File: src/rtl/video_timing_pkg.sv
// video_timing_pkg: lock FSM encoding and raster size helpers shared by the video timing stage
package video_timing_pkg;
  typedef enum logic [1:0] {SEEK, WAIT, LOCKED} state_t;
  function automatic int total(input int active, input int fp, input int sync, input int bp);
    return active + fp + sync + bp;
  endfunction
  function automatic int cnt_w(input int tot);
    return (tot > 2) ? $clog2(tot) : 1;
  endfunction
endpackage

File: src/rtl/video_timing_counter.sv
// video_timing_counter: free-running h/v raster counters with active/hsync/vsync/origin/eol decode; i_clk, i_rst_n (async low) in, decodes out
module video_timing_counter
  import video_timing_pkg::*;
#(
  parameter int H_ACTIVE = 640,
  parameter int H_FP     = 16,
  parameter int H_SYNC   = 96,
  parameter int H_BP     = 48,
  parameter int V_ACTIVE = 480,
  parameter int V_FP     = 10,
  parameter int V_SYNC   = 2,
  parameter int V_BP     = 33
) (
  input  logic i_clk,
  input  logic i_rst_n,
  output logic o_active,
  output logic o_hs,
  output logic o_vs,
  output logic o_origin,
  output logic o_eol
);
  localparam int HT = total(H_ACTIVE, H_FP, H_SYNC, H_BP);
  localparam int VT = total(V_ACTIVE, V_FP, V_SYNC, V_BP);
  localparam int HW = cnt_w(HT);
  localparam int VW = cnt_w(VT);
  logic [HW-1:0] r_hcnt;
  logic [VW-1:0] r_vcnt;
  logic [31:0] w_h, w_v;
  assign w_h = 32'(r_hcnt);
  assign w_v = 32'(r_vcnt);
  always_ff @(posedge i_clk or negedge i_rst_n)
    if (!i_rst_n) begin
      r_hcnt <= '0;
      r_vcnt <= '0;
    end else begin
      r_hcnt <= (w_h == HT - 1) ? '0 : r_hcnt + HW'(1);
      if (w_h == HT - 1) r_vcnt <= (w_v == VT - 1) ? '0 : r_vcnt + VW'(1);
    end
  assign o_active = (w_h < H_ACTIVE) && (w_v < V_ACTIVE);
  assign o_hs     = (w_h >= H_ACTIVE + H_FP) && (w_h < H_ACTIVE + H_FP + H_SYNC);
  assign o_vs     = (w_v >= V_ACTIVE + V_FP) && (w_v < V_ACTIVE + V_FP + V_SYNC);
  assign o_origin = (r_hcnt == '0) && (r_vcnt == '0);
  assign o_eol    = (w_h == H_ACTIVE - 1);
endmodule

File: src/rtl/axis_video_timing.sv
// axis_video_timing: AXI4-Stream RGB to registered video timing (rgb/hsync/vsync/de) with a raster lock FSM; ports: axis_aclk, axis_aresetn (async low), s_axis_* stream in, video + locked/underflow/sync_err out
module axis_video_timing
  import video_timing_pkg::*;
#(
  parameter int          H_ACTIVE  = 640,
  parameter int          H_FP      = 16,
  parameter int          H_SYNC    = 96,
  parameter int          H_BP      = 48,
  parameter int          V_ACTIVE  = 480,
  parameter int          V_FP      = 10,
  parameter int          V_SYNC    = 2,
  parameter int          V_BP      = 33,
  parameter bit          HS_POL    = 1'b0,
  parameter bit          VS_POL    = 1'b0,
  parameter logic [23:0] BLANK_RGB = 24'h000000
) (
  input  logic        axis_aclk,
  input  logic        axis_aresetn,
  input  logic        s_axis_tvalid,
  output logic        s_axis_tready,
  input  logic [31:0] s_axis_tdata,
  input  logic        s_axis_tuser,
  input  logic        s_axis_tlast,
  output logic [7:0]  red,
  output logic [7:0]  green,
  output logic [7:0]  blue,
  output logic        hsync,
  output logic        vsync,
  output logic        de,
  output logic        locked,
  output logic        underflow,
  output logic        sync_err
);
  state_t r_state;
  logic [23:0] r_rgb;
  logic r_de, r_hsync, r_vsync, r_locked, r_underflow, r_sync_err;
  logic w_active, w_hs, w_vs, w_origin, w_eol, w_sof, w_slot, w_err, w_unused;
  video_timing_counter #(
    .H_ACTIVE(H_ACTIVE), .H_FP(H_FP), .H_SYNC(H_SYNC), .H_BP(H_BP),
    .V_ACTIVE(V_ACTIVE), .V_FP(V_FP), .V_SYNC(V_SYNC), .V_BP(V_BP)
  ) u_cnt (
    .i_clk(axis_aclk), .i_rst_n(axis_aresetn), .o_active(w_active),
    .o_hs(w_hs), .o_vs(w_vs), .o_origin(w_origin), .o_eol(w_eol)
  );
  assign w_sof = s_axis_tvalid & s_axis_tuser;
  // the held SOF beat is consumed in the (0,0) slot as the first locked pixel
  assign w_slot = w_active & ((r_state == LOCKED) | ((r_state == WAIT) & w_origin));
  assign w_err = (s_axis_tuser != w_origin) | (s_axis_tlast != w_eol);
  assign s_axis_tready = axis_aresetn & ((r_state == SEEK) ? ~w_sof : w_slot);
  assign w_unused = ^s_axis_tdata[31:24];
  assign {red, green, blue} = r_rgb;
  assign hsync = r_hsync;
  assign vsync = r_vsync;
  assign de = r_de;
  assign locked = r_locked;
  assign underflow = r_underflow;
  assign sync_err = r_sync_err;
  always_ff @(posedge axis_aclk or negedge axis_aresetn)
    if (!axis_aresetn) begin
      r_state     <= SEEK;
      r_rgb       <= '0;
      r_de        <= 1'b0;
      r_hsync     <= ~HS_POL;
      r_vsync     <= ~VS_POL;
      r_locked    <= 1'b0;
      r_underflow <= 1'b0;
      r_sync_err  <= 1'b0;
    end else begin
      r_de        <= w_active;
      r_hsync     <= w_hs ^ ~HS_POL;
      r_vsync     <= w_vs ^ ~VS_POL;
      r_rgb       <= w_active ? BLANK_RGB : '0;
      r_underflow <= 1'b0;
      r_sync_err  <= 1'b0;
      r_locked    <= (r_state == LOCKED);
      case (r_state)
        SEEK: if (w_sof) r_state <= WAIT;
        WAIT, LOCKED:
          if (w_slot) begin
            if (!s_axis_tvalid) begin
              r_underflow <= 1'b1;
              r_state     <= SEEK;
              r_locked    <= 1'b0;
            end else begin
              r_rgb      <= s_axis_tdata[23:0];
              r_sync_err <= w_err;
              r_state    <= w_err ? SEEK : LOCKED;
              r_locked   <= ~w_err;
            end
          end
        default: r_state <= SEEK;
      endcase
    end
endmodule

File: config.mk
export PLATFORM = asap7
export DESIGN_NAME = axis_video_timing
export DESIGN_NICKNAME = d
export VERILOG_FILES = /design/src/rtl/video_timing_pkg.sv /design/src/rtl/video_timing_counter.sv /design/src/rtl/axis_video_timing.sv
export SDC_FILE = /design/constraint.sdc
export NUM_CORES = 1
export LEC_CHECK = 0
export ABC_AREA = 0
export BUFFER_PORTS_ARGS = -buffer_cell BUFx4_ASAP7_75t_R
export CAP_MARGIN = 20
export CORE_MARGIN = 1.5
export CORE_UTILIZATION = 53
export CORNER = WC
export DETAILED_ROUTE_END_ITERATION = 16
export PLACE_DENSITY = 0.81
export SLEW_MARGIN = 20
export SYNTH_ARGS = -nofsm -noshare
export SYNTH_HDL_FRONTEND = slang
export SYNTH_SLANG_ARGS = --single-unit
File: constraint.sdc
# times in ps, capacitances in fF
create_clock -name axis_aclk -period 990 [get_ports axis_aclk]
set_clock_uncertainty 15 [all_clocks]
set_input_delay 198 -clock axis_aclk [delete_from_list [all_inputs] [get_ports axis_aclk]]
set_output_delay 198 -clock axis_aclk [all_outputs]
set_load 0.5 [all_outputs]
==> flow_summary.ini, run 1 <==
[power]
ir_worst_vdd_uv = 537
p_leak_nw = 534
p_per_area_nw_per_um2 = 1300
finalPower_uw = 56.4

[timing]
period_share = 0.754
setup_viol = 0
final.min_clock_period_ps = 747
fmax_ghz = 1.34
final_max_slew_viol_count = 0
rsz0062_at_grt = false
slew_headroom = 0.331
tightestPinTransition_ps = 214
hold_viol_final = 0
fin_setup_tns_ps = 0

[floorplanning]
fp.dieW_um = 10.9
initial_core_util = 0.559
dieArea_um2 = 119
rows = 28
num_io_pins = 68
core_area_um2 = 59.6
die_h_um = 10.9

[layout]
area_growth_pct = 30.2
drive_above_1_share = 0.380
antenna-diode-count = 0
final_common_cell = BUFx4
nNetsFinal = 357
layout_common_cells = BUFx4, DFFASRHQNx1, TIEHIx1

[clock_network]
clock_latency_ps = 88
cts_resized = 0
cts_hold_buffers = 0
postCtsSetupRepairBufs = 0
cts_root_buf = BUFx2
clk_pin_slew_ps = 71
htreeDepth = 2
cts_tree = built
clkSinkCount = 52
cts_buffers = 5
cts_buffer_depth = 2

[worst_setup_path]
crit_path_top_delay_cell = DFFASRHQNx1
cpPeakStageDelay_ps = 141
critPathArrivalTime_ps = 534
crit_chain = OR4x1, OA211x2, AND2x2, OR3x1, AND2x2, BUFx4
cp-start-kind = register
timing.rr.end = u_cnt.r_vcnt[8]
worst_path_most_repeated_cell = AND2x2
reg2reg_from = u_cnt.r_hcnt[0]
r2r_cells = 5
r2r_slack_ps = 371
path_max_fanout = 7
cp-endpoint = s_axis_tready
cp-end-kind = primary output
path_class = reg2out
critPathRequiredTime_ps = 777
cp-startpoint = u_cnt.r_vcnt[5]

[synth]
yosys_register_bits = 52
ys_warn_count = 1
ys_seq_area_frac = 0.592
ys_types = 22
synthCells = 210
syn_area_per_cell_um2 = 0.159
synthesis.area_um2 = 33.3

[min_path]
worstHoldStart = u_cnt.r_hcnt[0]
hold_depth = 0
hold_path_class = reg2reg

[place]
place.gp.congestion = 0.527
dpl.hpwl_um = 468
io_buffers = 59

[route]
dr.first_iter.drc_count = 75
vias = 2177
avgRoutedWirePerCell_um = 1.56
drt-total-wl_um = 587
post-route-drc-count = 0
routed_via_density = 5.77
ant_nets = 0
firstDrtPassIters = 2

[global_routing]
grt_start_max_net_pins = 33
grt_pass1_vias = 1978
gr-total-overflow = 0
grt_pass1_wl_um = 942
track_usage = 0.0603

[run_status]
outcome = complete, no violations

[run]
maxCapViolCount = 0
[worst min-delay path by stage]
stage | endpoint | slack (ps)
after CTS | u_cnt.r_hcnt[0] | 87
after global routing | u_cnt.r_vcnt[8] | 85
final | u_cnt.r_hcnt[0] | 86
after floorplan | u_cnt.r_hcnt[0] | 82
after global placement | u_cnt.r_hcnt[0] | 88
after detailed placement | u_cnt.r_hcnt[0] | 90
[power breakdown]
group | internal, mW | total (mW) | switching [mW]
logic | 0.00220 | 0.00520 | 0.00259
registers | 0.0281 | 0.0282 | 0.00000000258
clock network | 0.00767 | 0.0230 | 0.0154
[layer usage]
layer  GRT usage  wire [um]
M7             0          0
M6             0          0
M5        0.0229         26
M4        0.0178         48
M3         0.122        301
M2         0.132        211
[synth_stat cells, drive strengths merged]
library cell   n  area [um^2]
DFFASRHQN     52         19.7
INV           41         1.79
AND2          32         2.80
XOR2          11         1.76
AND3           8        0.700
BUF            8        0.612
NAND2          8        0.700
AND4           7        0.714
OR3            7        0.612
OR4            6        0.612
OR5            6        0.700
OAI21          4        0.467
NOR2           3        0.262
OA211          3        0.350
OR2            3        0.262
XNOR2          3        0.481
AO21           2        0.175
AO32           2        0.233
OA21           2        0.204
AOI21          1        0.117
TIEHI          1       0.0437
[state kept, by name, summed over array words and instances, names as in the netlist]
| register | count |
|---|---|
| r_rgb | 24 |
| u_cnt.r_vcnt | 10 |
| vsync | 1 |
| hsync | 1 |
| underflow | 1 |
| sync_err | 1 |
| u_cnt.r_hcnt | 10 |
| de | 1 |
| locked | 1 |
| r_state | 2 |
[cell type report]
type | count | area [um^2]
clock buffers | 6 | 0.539
multi-input cells | 108 | 11.2
inverters | 41 | 1.79
flip-flops and latches | 52 | 19.7
clock inverters | 2 | 0.175
well taps | 56 | 1.63
repair buffers | 60 | 6.09
fillers | 304 | 16.2
tie cells | 52 | 2.27
[critical path, delay by kind of cell (launching register included)]
kind / cells / cell delay [ps]
flops: 1 / 141
compound gates: 1 / 71
simple gates: 4 / 196
buf+inv: 1 / 38
[cells by family (layout without fill, tap and decap cells)]
kind of cell              Yosys count  count (layout)  synth area share
AOI/OAI and AO/OA                  14              14            0.0464
and+or+nand+nor                    80              80             0.221
xor gates and xnor gates           14              14            0.0674
other                               1              52           0.00131
buffers and inverters              49             109            0.0722
DFF                                52              52             0.592
[metrics by stage]
step | cell area [um^2] | hold slack, ps | setup WS (ps) | instances | util
floorplan | 35.5 | 82.1 | 386 | 261 | -
global placement | 42.7 | 88.0 | 357 | 369 | 0.716
detailed placement | 42.7 | 89.5 | 353 | 369 | 0.716
CTS | 43.4 | 86.7 | 242 | 377 | 0.728
global route | 43.4 | 85.2 | 225 | 377 | 0.728
finish | 43.4 | 86.5 | 243 | 377 | 0.728
Note: power is estimated with default switching activity, not from simulation.
==> inputs of run 2 (changes only) <==
==> constraint.sdc (replaced) <==
# times in ps, capacitances in fF
create_clock -name axis_aclk -period 740 [get_ports axis_aclk]
set_clock_uncertainty 15 [all_clocks]
set_input_delay 148 -clock axis_aclk [delete_from_list [all_inputs] [get_ports axis_aclk]]
set_output_delay 148 -clock axis_aclk [all_outputs]
set_load 0.5 [all_outputs]
==> run 2 against run 1 <==
Effect of this change: critical path depth unchanged; die area unchanged; combinational power up 31%; wire length down 4.1%; clock power up 62%; power up 45%; utilization up 0.39 points; via count down 1.6%; largest power group unchanged; first-iteration DRC count up 8.0%; sequential power up 34%; cell count unchanged; largest cell class unchanged.
==> flow_summary.ini, run 2 (synthesized netlist as in run 1, its figures left out) <==
[run_status]
outcome = complete, no violations

[worst_setup_path]
crit_path_top_delay_cell = DFFASRHQNx1
path_class = reg2out
critPathBufInv = 1
cpPeakStageDelay_ps = 140
cp-end-kind = primary output
path_max_fanout = 7
cp-start-kind = register
critPathRequiredTime_ps = 577
critPathArrivalTime_ps = 528
worst_path_most_repeated_cell = AND2x2
r2r_slack_ps = 119
reg2reg_from = u_cnt.r_hcnt[0]
timing.rr.end = u_cnt.r_vcnt[8]
path_delay_family = simple AND/OR/NAND/NOR gates
crit_chain = OR4x1, OA211x2, AND2x2, OR3x1, AND2x2, BUFx4
r2r_cells = 5

[timing]
setup_viol = 0
final.min_clock_period_ps = 690
fmax_ghz = 1.45
hold_ws_ps = 44.9
fin_setup_tns_ps = 0
final_max_slew_viol_count = 0
rsz0062_at_grt = false
tightestPinTransition_ps = 217
final.setup.worst_slack_ps = 49.5
period_share = 0.933
slew_headroom = 0.321
hold_viol_final = 0

[floorplanning]
num_io_pins = 68
rows = 28
dieArea_um2 = 119
initial_core_util = 0.559
fp.dieW_um = 10.9
die_h_um = 10.9
core_area_um2 = 59.6

[route]
wl_m4_um = 43
vias = 2143
post-route-drc-count = 0
avgRoutedWirePerCell_um = 1.49
ant_nets = 0
routed_via_density = 5.68
top_layer = M5
wl_m3_um = 274
wl_m2_um = 211
drt-total-wl_um = 563
firstDrtPassIters = 3
dr.first_iter.drc_count = 81

[place]
place.gp.congestion = 0.526
io_buffers = 59
post-place-ws_ps = 130
dpl.hpwl_um = 445

[clock_network]
clkSinkCount = 52
cts_root_buf = BUFx2
cts_tree = built
cts_buffers = 5
postCtsSetupRepairBufs = 0
cts_hold_buffers = 0
clk_pin_slew_ps = 66
clock_latency_ps = 85
htreeDepth = 2
cts_resized = 0
cts_buffer_depth = 2

[power]
p_leak_nw = 539
ir_worst_vdd_uv = 591
p_per_area_nw_per_um2 = 1880

[layout]
final_common_cell = BUFx4
largest_register_ffs = 24
top_register = r_rgb
drive_above_1_share = 0.380
top_regs = r_rgb: 24 flops, u_cnt.r_hcnt: 10 flops, u_cnt.r_vcnt: 10 flops
area_growth_pct = 30.9
antenna-diode-count = 0
layout_common_cells = BUFx4, DFFASRHQNx1, TIEHIx1
nNetsFinal = 357

[global_routing]
grt_pass1_wl_um = 909
grt_pass1_vias = 1957
gr-total-overflow = 0
track_usage = 0.0579
grt_start_max_net_pins = 34

[min_path]
hold_path_class = in2async

[run]
maxCapViolCount = 0
run 2: changes by cell type in the layout (fill, tap and decap cells not counted):
cell / delta
INVx4: -2
BUFx10: +2
run 2: per-stage QoR:
stage	std cells	total power, mW	cell area, um^2	util
2_1_floorplan	261	0.0412	35.5	-
3_3_place_gp	369	0.0457	42.7	0.716
3_5_place_dp	369	0.0458	42.7	0.716
4_1_cts	377	0.0823	43.6	0.732
5_1_grt	377	0.0843	43.6	0.732
6_report	377	0.0818	43.6	0.732
run 2: worst max-delay path by stage:
| stage | from | end | cells after the start |
|---|---|---|---|
| floorplan | u_cnt.r_hcnt[0] | u_cnt.r_vcnt[8] | 7 |
| global placement | u_cnt.r_hcnt[0] | u_cnt.r_vcnt[8] | 5 |
| detailed placement | u_cnt.r_hcnt[0] | u_cnt.r_vcnt[8] | 5 |
| CTS | u_cnt.r_vcnt[5] | s_axis_tready | 6 |
| global route | u_cnt.r_vcnt[5] | s_axis_tready | 6 |
| finish | u_cnt.r_vcnt[5] | s_axis_tready | 6 |
run 2: layer usage:
| metal | vias to the layer above | global-route usage |
|---|---|---|
| M7 | - | 0 |
| M6 | 0 | 0 |
| M5 | 0 | 0.0270 |
| M4 | 37 | 0.0169 |
| M3 | 130 | 0.111 |
| M2 | 1149 | 0.129 |
| M1 | 827 | - |
run 2: layout make-up:
class | count | area [um^2]
Tap cell | 56 | 1.63
Clock buffer | 8 | 0.948
Timing Repair Buffer | 60 | 6.09
Multi-Input combinational cell | 108 | 11.2
Sequential cell | 52 | 19.7
Tie cell | 52 | 2.27
Inverter | 41 | 1.79
Fill cell | 309 | 16.0
run 2: power breakdown:
part	total (mW)	switching [mW]	internal (mW)
Combinational	0.00681	0.00345	0.00294
Clock	0.0373	0.0194	0.0179
Sequential	0.0377	0.00000000369	0.0376
==> inputs of run 3 (changes only) <==
--- a/config.mk
+++ b/config.mk
@@ -5,14 +5,15 @@
 export SDC_FILE = /design/constraint.sdc
 export NUM_CORES = 1
 export LEC_CHECK = 0
-export ABC_AREA = 0
+export ABC_AREA = 1
 export BUFFER_PORTS_ARGS = -buffer_cell BUFx4_ASAP7_75t_R
 export CAP_MARGIN = 20
 export CORE_MARGIN = 1.5
 export CORE_UTILIZATION = 53
 export CORNER = WC
 export DETAILED_ROUTE_END_ITERATION = 16
-export PLACE_DENSITY = 0.81
+export MAX_ROUTING_LAYER = M5
+export PLACE_DENSITY = 0.79
 export SLEW_MARGIN = 20
 export SYNTH_ARGS = -nofsm -noshare
 export SYNTH_HDL_FRONTEND = slang
==> run 3 against run 2 <==
Effect of this change: combinational power is 79% higher; largest power group unchanged; global-route usage is 2.1 points higher; sequential share of layout area is 6.1 points lower; count of clock-buffer cells in the layout is 2 lower; final area is 16% higher; worst setup slack better by 62 ps; utilization is 3.4 points lower; critical path type unchanged; non-clock buffer count is 4 higher; synthesized cell count is 30% higher.
==> flow_summary.ini, run 3 <==
[timing]
tightestPinTransition_ps = 150
fmax_ghz = 1.59
slew_headroom = 0.532
final.setup.worst_slack_ps = 112
final.min_clock_period_ps = 628
setup_viol = 0
fin_setup_tns_ps = 0
rsz0062_at_grt = false
hold_viol_final = 0
period_share = 0.849
final_max_slew_viol_count = 0

[global_routing]
grt_pass1_wl_mm = 1.09
grt_pass1_vias = 2425
grt_start_max_net_pins = 36
gr-total-overflow = 0
track_usage = 0.0788

[worst_setup_path]
cpPeakStageDelay_ps = 143
r2r_slack_ps = 246
cp-end-kind = primary output
r2r_cells = 6
crit_path_top_delay_cell = DFFASRHQNx1
path_class = reg2out
critPathArrivalTime_ps = 465
timing.rr.end = sync_err
path_max_fanout = 5
reg2reg_from = u_cnt.r_vcnt[6]
critPathRequiredTime_ps = 577
cp-start-kind = register
crit_chain = NAND2x2, NOR2x1, AND2x4, INVx3, OAI21x1, NAND2x1, AOI21x1, BUFx4

[route]
drt-total-wl_um = 666
vias = 2533
ant_nets = 0
wl_m3_um = 310
firstDrtPassIters = 3
dr.first_iter.drc_count = 77
wl_m4_um = 53
post-route-drc-count = 0
routed_via_density = 5.65
wl_m2_um = 278
avgRoutedWirePerCell_um = 1.49

[layout]
nNetsFinal = 422
area_growth_pct = 25.7
drive_above_1_share = 0.347
top_register = r_rgb
top_regs = r_rgb: 24 flops, u_cnt.r_hcnt: 10 flops, u_cnt.r_vcnt: 10 flops
largest_register_ffs = 24
antenna-diode-count = 0
fill_cells = 385
finish.utilization = 0.698
final_common_cell = BUFx4
layout_common_cells = BUFx4, INVx1, DFFASRHQNx1, TIEHIx1, NOR2x1

[clock_network]
cts_buffer_depth = 2
cts_hold_buffers = 0
cts_resized = 0
clkSinkCount = 52
postCtsSetupRepairBufs = 0
clock_latency_ps = 88
htreeDepth = 2
cts_tree = built
cts_root_buf = BUFx2
clk_pin_slew_ps = 75
cts_buffers = 5

[synth]
synth-main-ff-cell = DFFASRHQNx1
ys_seq_area_frac = 0.491
synthCells = 273
yosys.cell_count.top_type = INVx1
ys_async_sr_fraction = 1.00
synthesis.area_um2 = 40.1
ys_types = 30
synth_area_leaders = DFFASRHQNx1, AND4x2, NOR2x1
synth_top_area_frac = 0.491
synth_common_cells = INVx1, DFFASRHQNx1, NOR2x1, AND4x2, NAND2x1
post-synth-top-area-cell = DFFASRHQNx1
yosys_register_bits = 52
syn_area_per_cell_um2 = 0.147
ys_warn_count = 1

[floorplanning]
num_io_pins = 68
rows = 31
core_area_um2 = 72.3
dieArea_um2 = 137
fp.dieW_um = 11.7
die_h_um = 11.7
initial_core_util = 0.555

[power]
power_frac_seq = 0.467
swShare = 0.345
power_switching_uw = 28.3
ir_worst_vdd_uv = 870
power.internal_uw = 53.2
power_frac_clock = 0.384
p_leak_nw = 620
p_comb_frac = 0.148
p_per_area_nw_per_um2 = 1630

[place]
dpl.hpwl_um = 509
io_buffers = 59
post-place-ws_ps = 220
place.gp.congestion = 0.533

[min_path]
hold_path_class = in2async

[run]
maxCapViolCount = 0

[run_status]
outcome = complete, no violations
-- run 3: changes by cell type in the layout (fill, tap and decap cells not counted), moves of 10 or more --
cell	before	now
NOR2x1	3	29
AND2x2	32	7
AND4x2	0	25
INVx1	41	56
NAND2x1	8	21
AO21x1	2	12
-- run 3: logic make-up after synthesis --
logic type,synth area share
simple gates,0.296
compound gates,0.0741
xor+xnor,0.0440
flops,0.491
buf+inv,0.0941
other cells,0.00109
-- run 3: per-stage QoR --
step / hold slack [ps] / cells / area (um^2) / power, mW
floorplan: 72.7 / 324 / 42.4 / 0.0467
CTS: 37.8 / 446 / 50.1 / 0.0820
finish: 39.6 / 448 / 50.5 / 0.0821
detailed placement: 77.5 / 438 / 49.3 / 0.0513
global route: 32.0 / 448 / 50.5 / 0.0852
global placement: 76.0 / 438 / 49.3 / 0.0512
-- run 3: worst max-delay path, delay by kind of cell, from the launching register on --
kind | cells | cell delay [ps]
flops | 1 | 143
compound gates | 2 | 36
simple gates | 4 | 143
buf+inv | 2 | 54
-- run 3: final cells by class --
class | instances | area [um^2] | area share
inverter | 60 | 2.70 | 0.0535
tie | 52 | 2.27 | 0.0451
clock buffer | 6 | 0.539 | 0.0107
clock inverter | 2 | 0.175 | 0.00347
tap | 62 | 1.81 | 0.0358
multi-input combinational | 150 | 16.6 | 0.329
timing repair buffer | 64 | 6.65 | 0.132
sequential | 52 | 19.7 | 0.391
-- run 3: metal layers --
metal  vias to the layer above  track usage  share of wire
M5                           0       0.0196          0.036
M2                        1364        0.143           0.42
M7                           -            -              0
M3                         121        0.117           0.47
M4                          28       0.0164          0.080
M6                           0            -              0
M1                        1020            -              -
-- run 3: worst max path at each step --
stage	from	to	slack, ps	cells past startpoint
after floorplan	u_cnt.r_hcnt[7]	s_axis_tready	242	7
after global routing	u_cnt.r_vcnt[2]	s_axis_tready	88	7
after global placement	u_cnt.r_vcnt[4]	s_axis_tready	222	7
final	u_cnt.r_hcnt[7]	s_axis_tready	112	8
after CTS	u_cnt.r_vcnt[4]	s_axis_tready	108	7
after detailed placement	u_cnt.r_vcnt[4]	s_axis_tready	220	7
-- run 3: power by group through the flow --
stage | clock, mW | combinational, mW | sequential, mW
after floorplan | 0 | 0.00702 | 0.0397
after global placement | 0 | 0.0116 | 0.0397
after detailed placement | 0 | 0.0116 | 0.0397
after CTS | 0.0320 | 0.0116 | 0.0384
after global routing | 0.0340 | 0.0128 | 0.0384
final | 0.0315 | 0.0122 | 0.0384
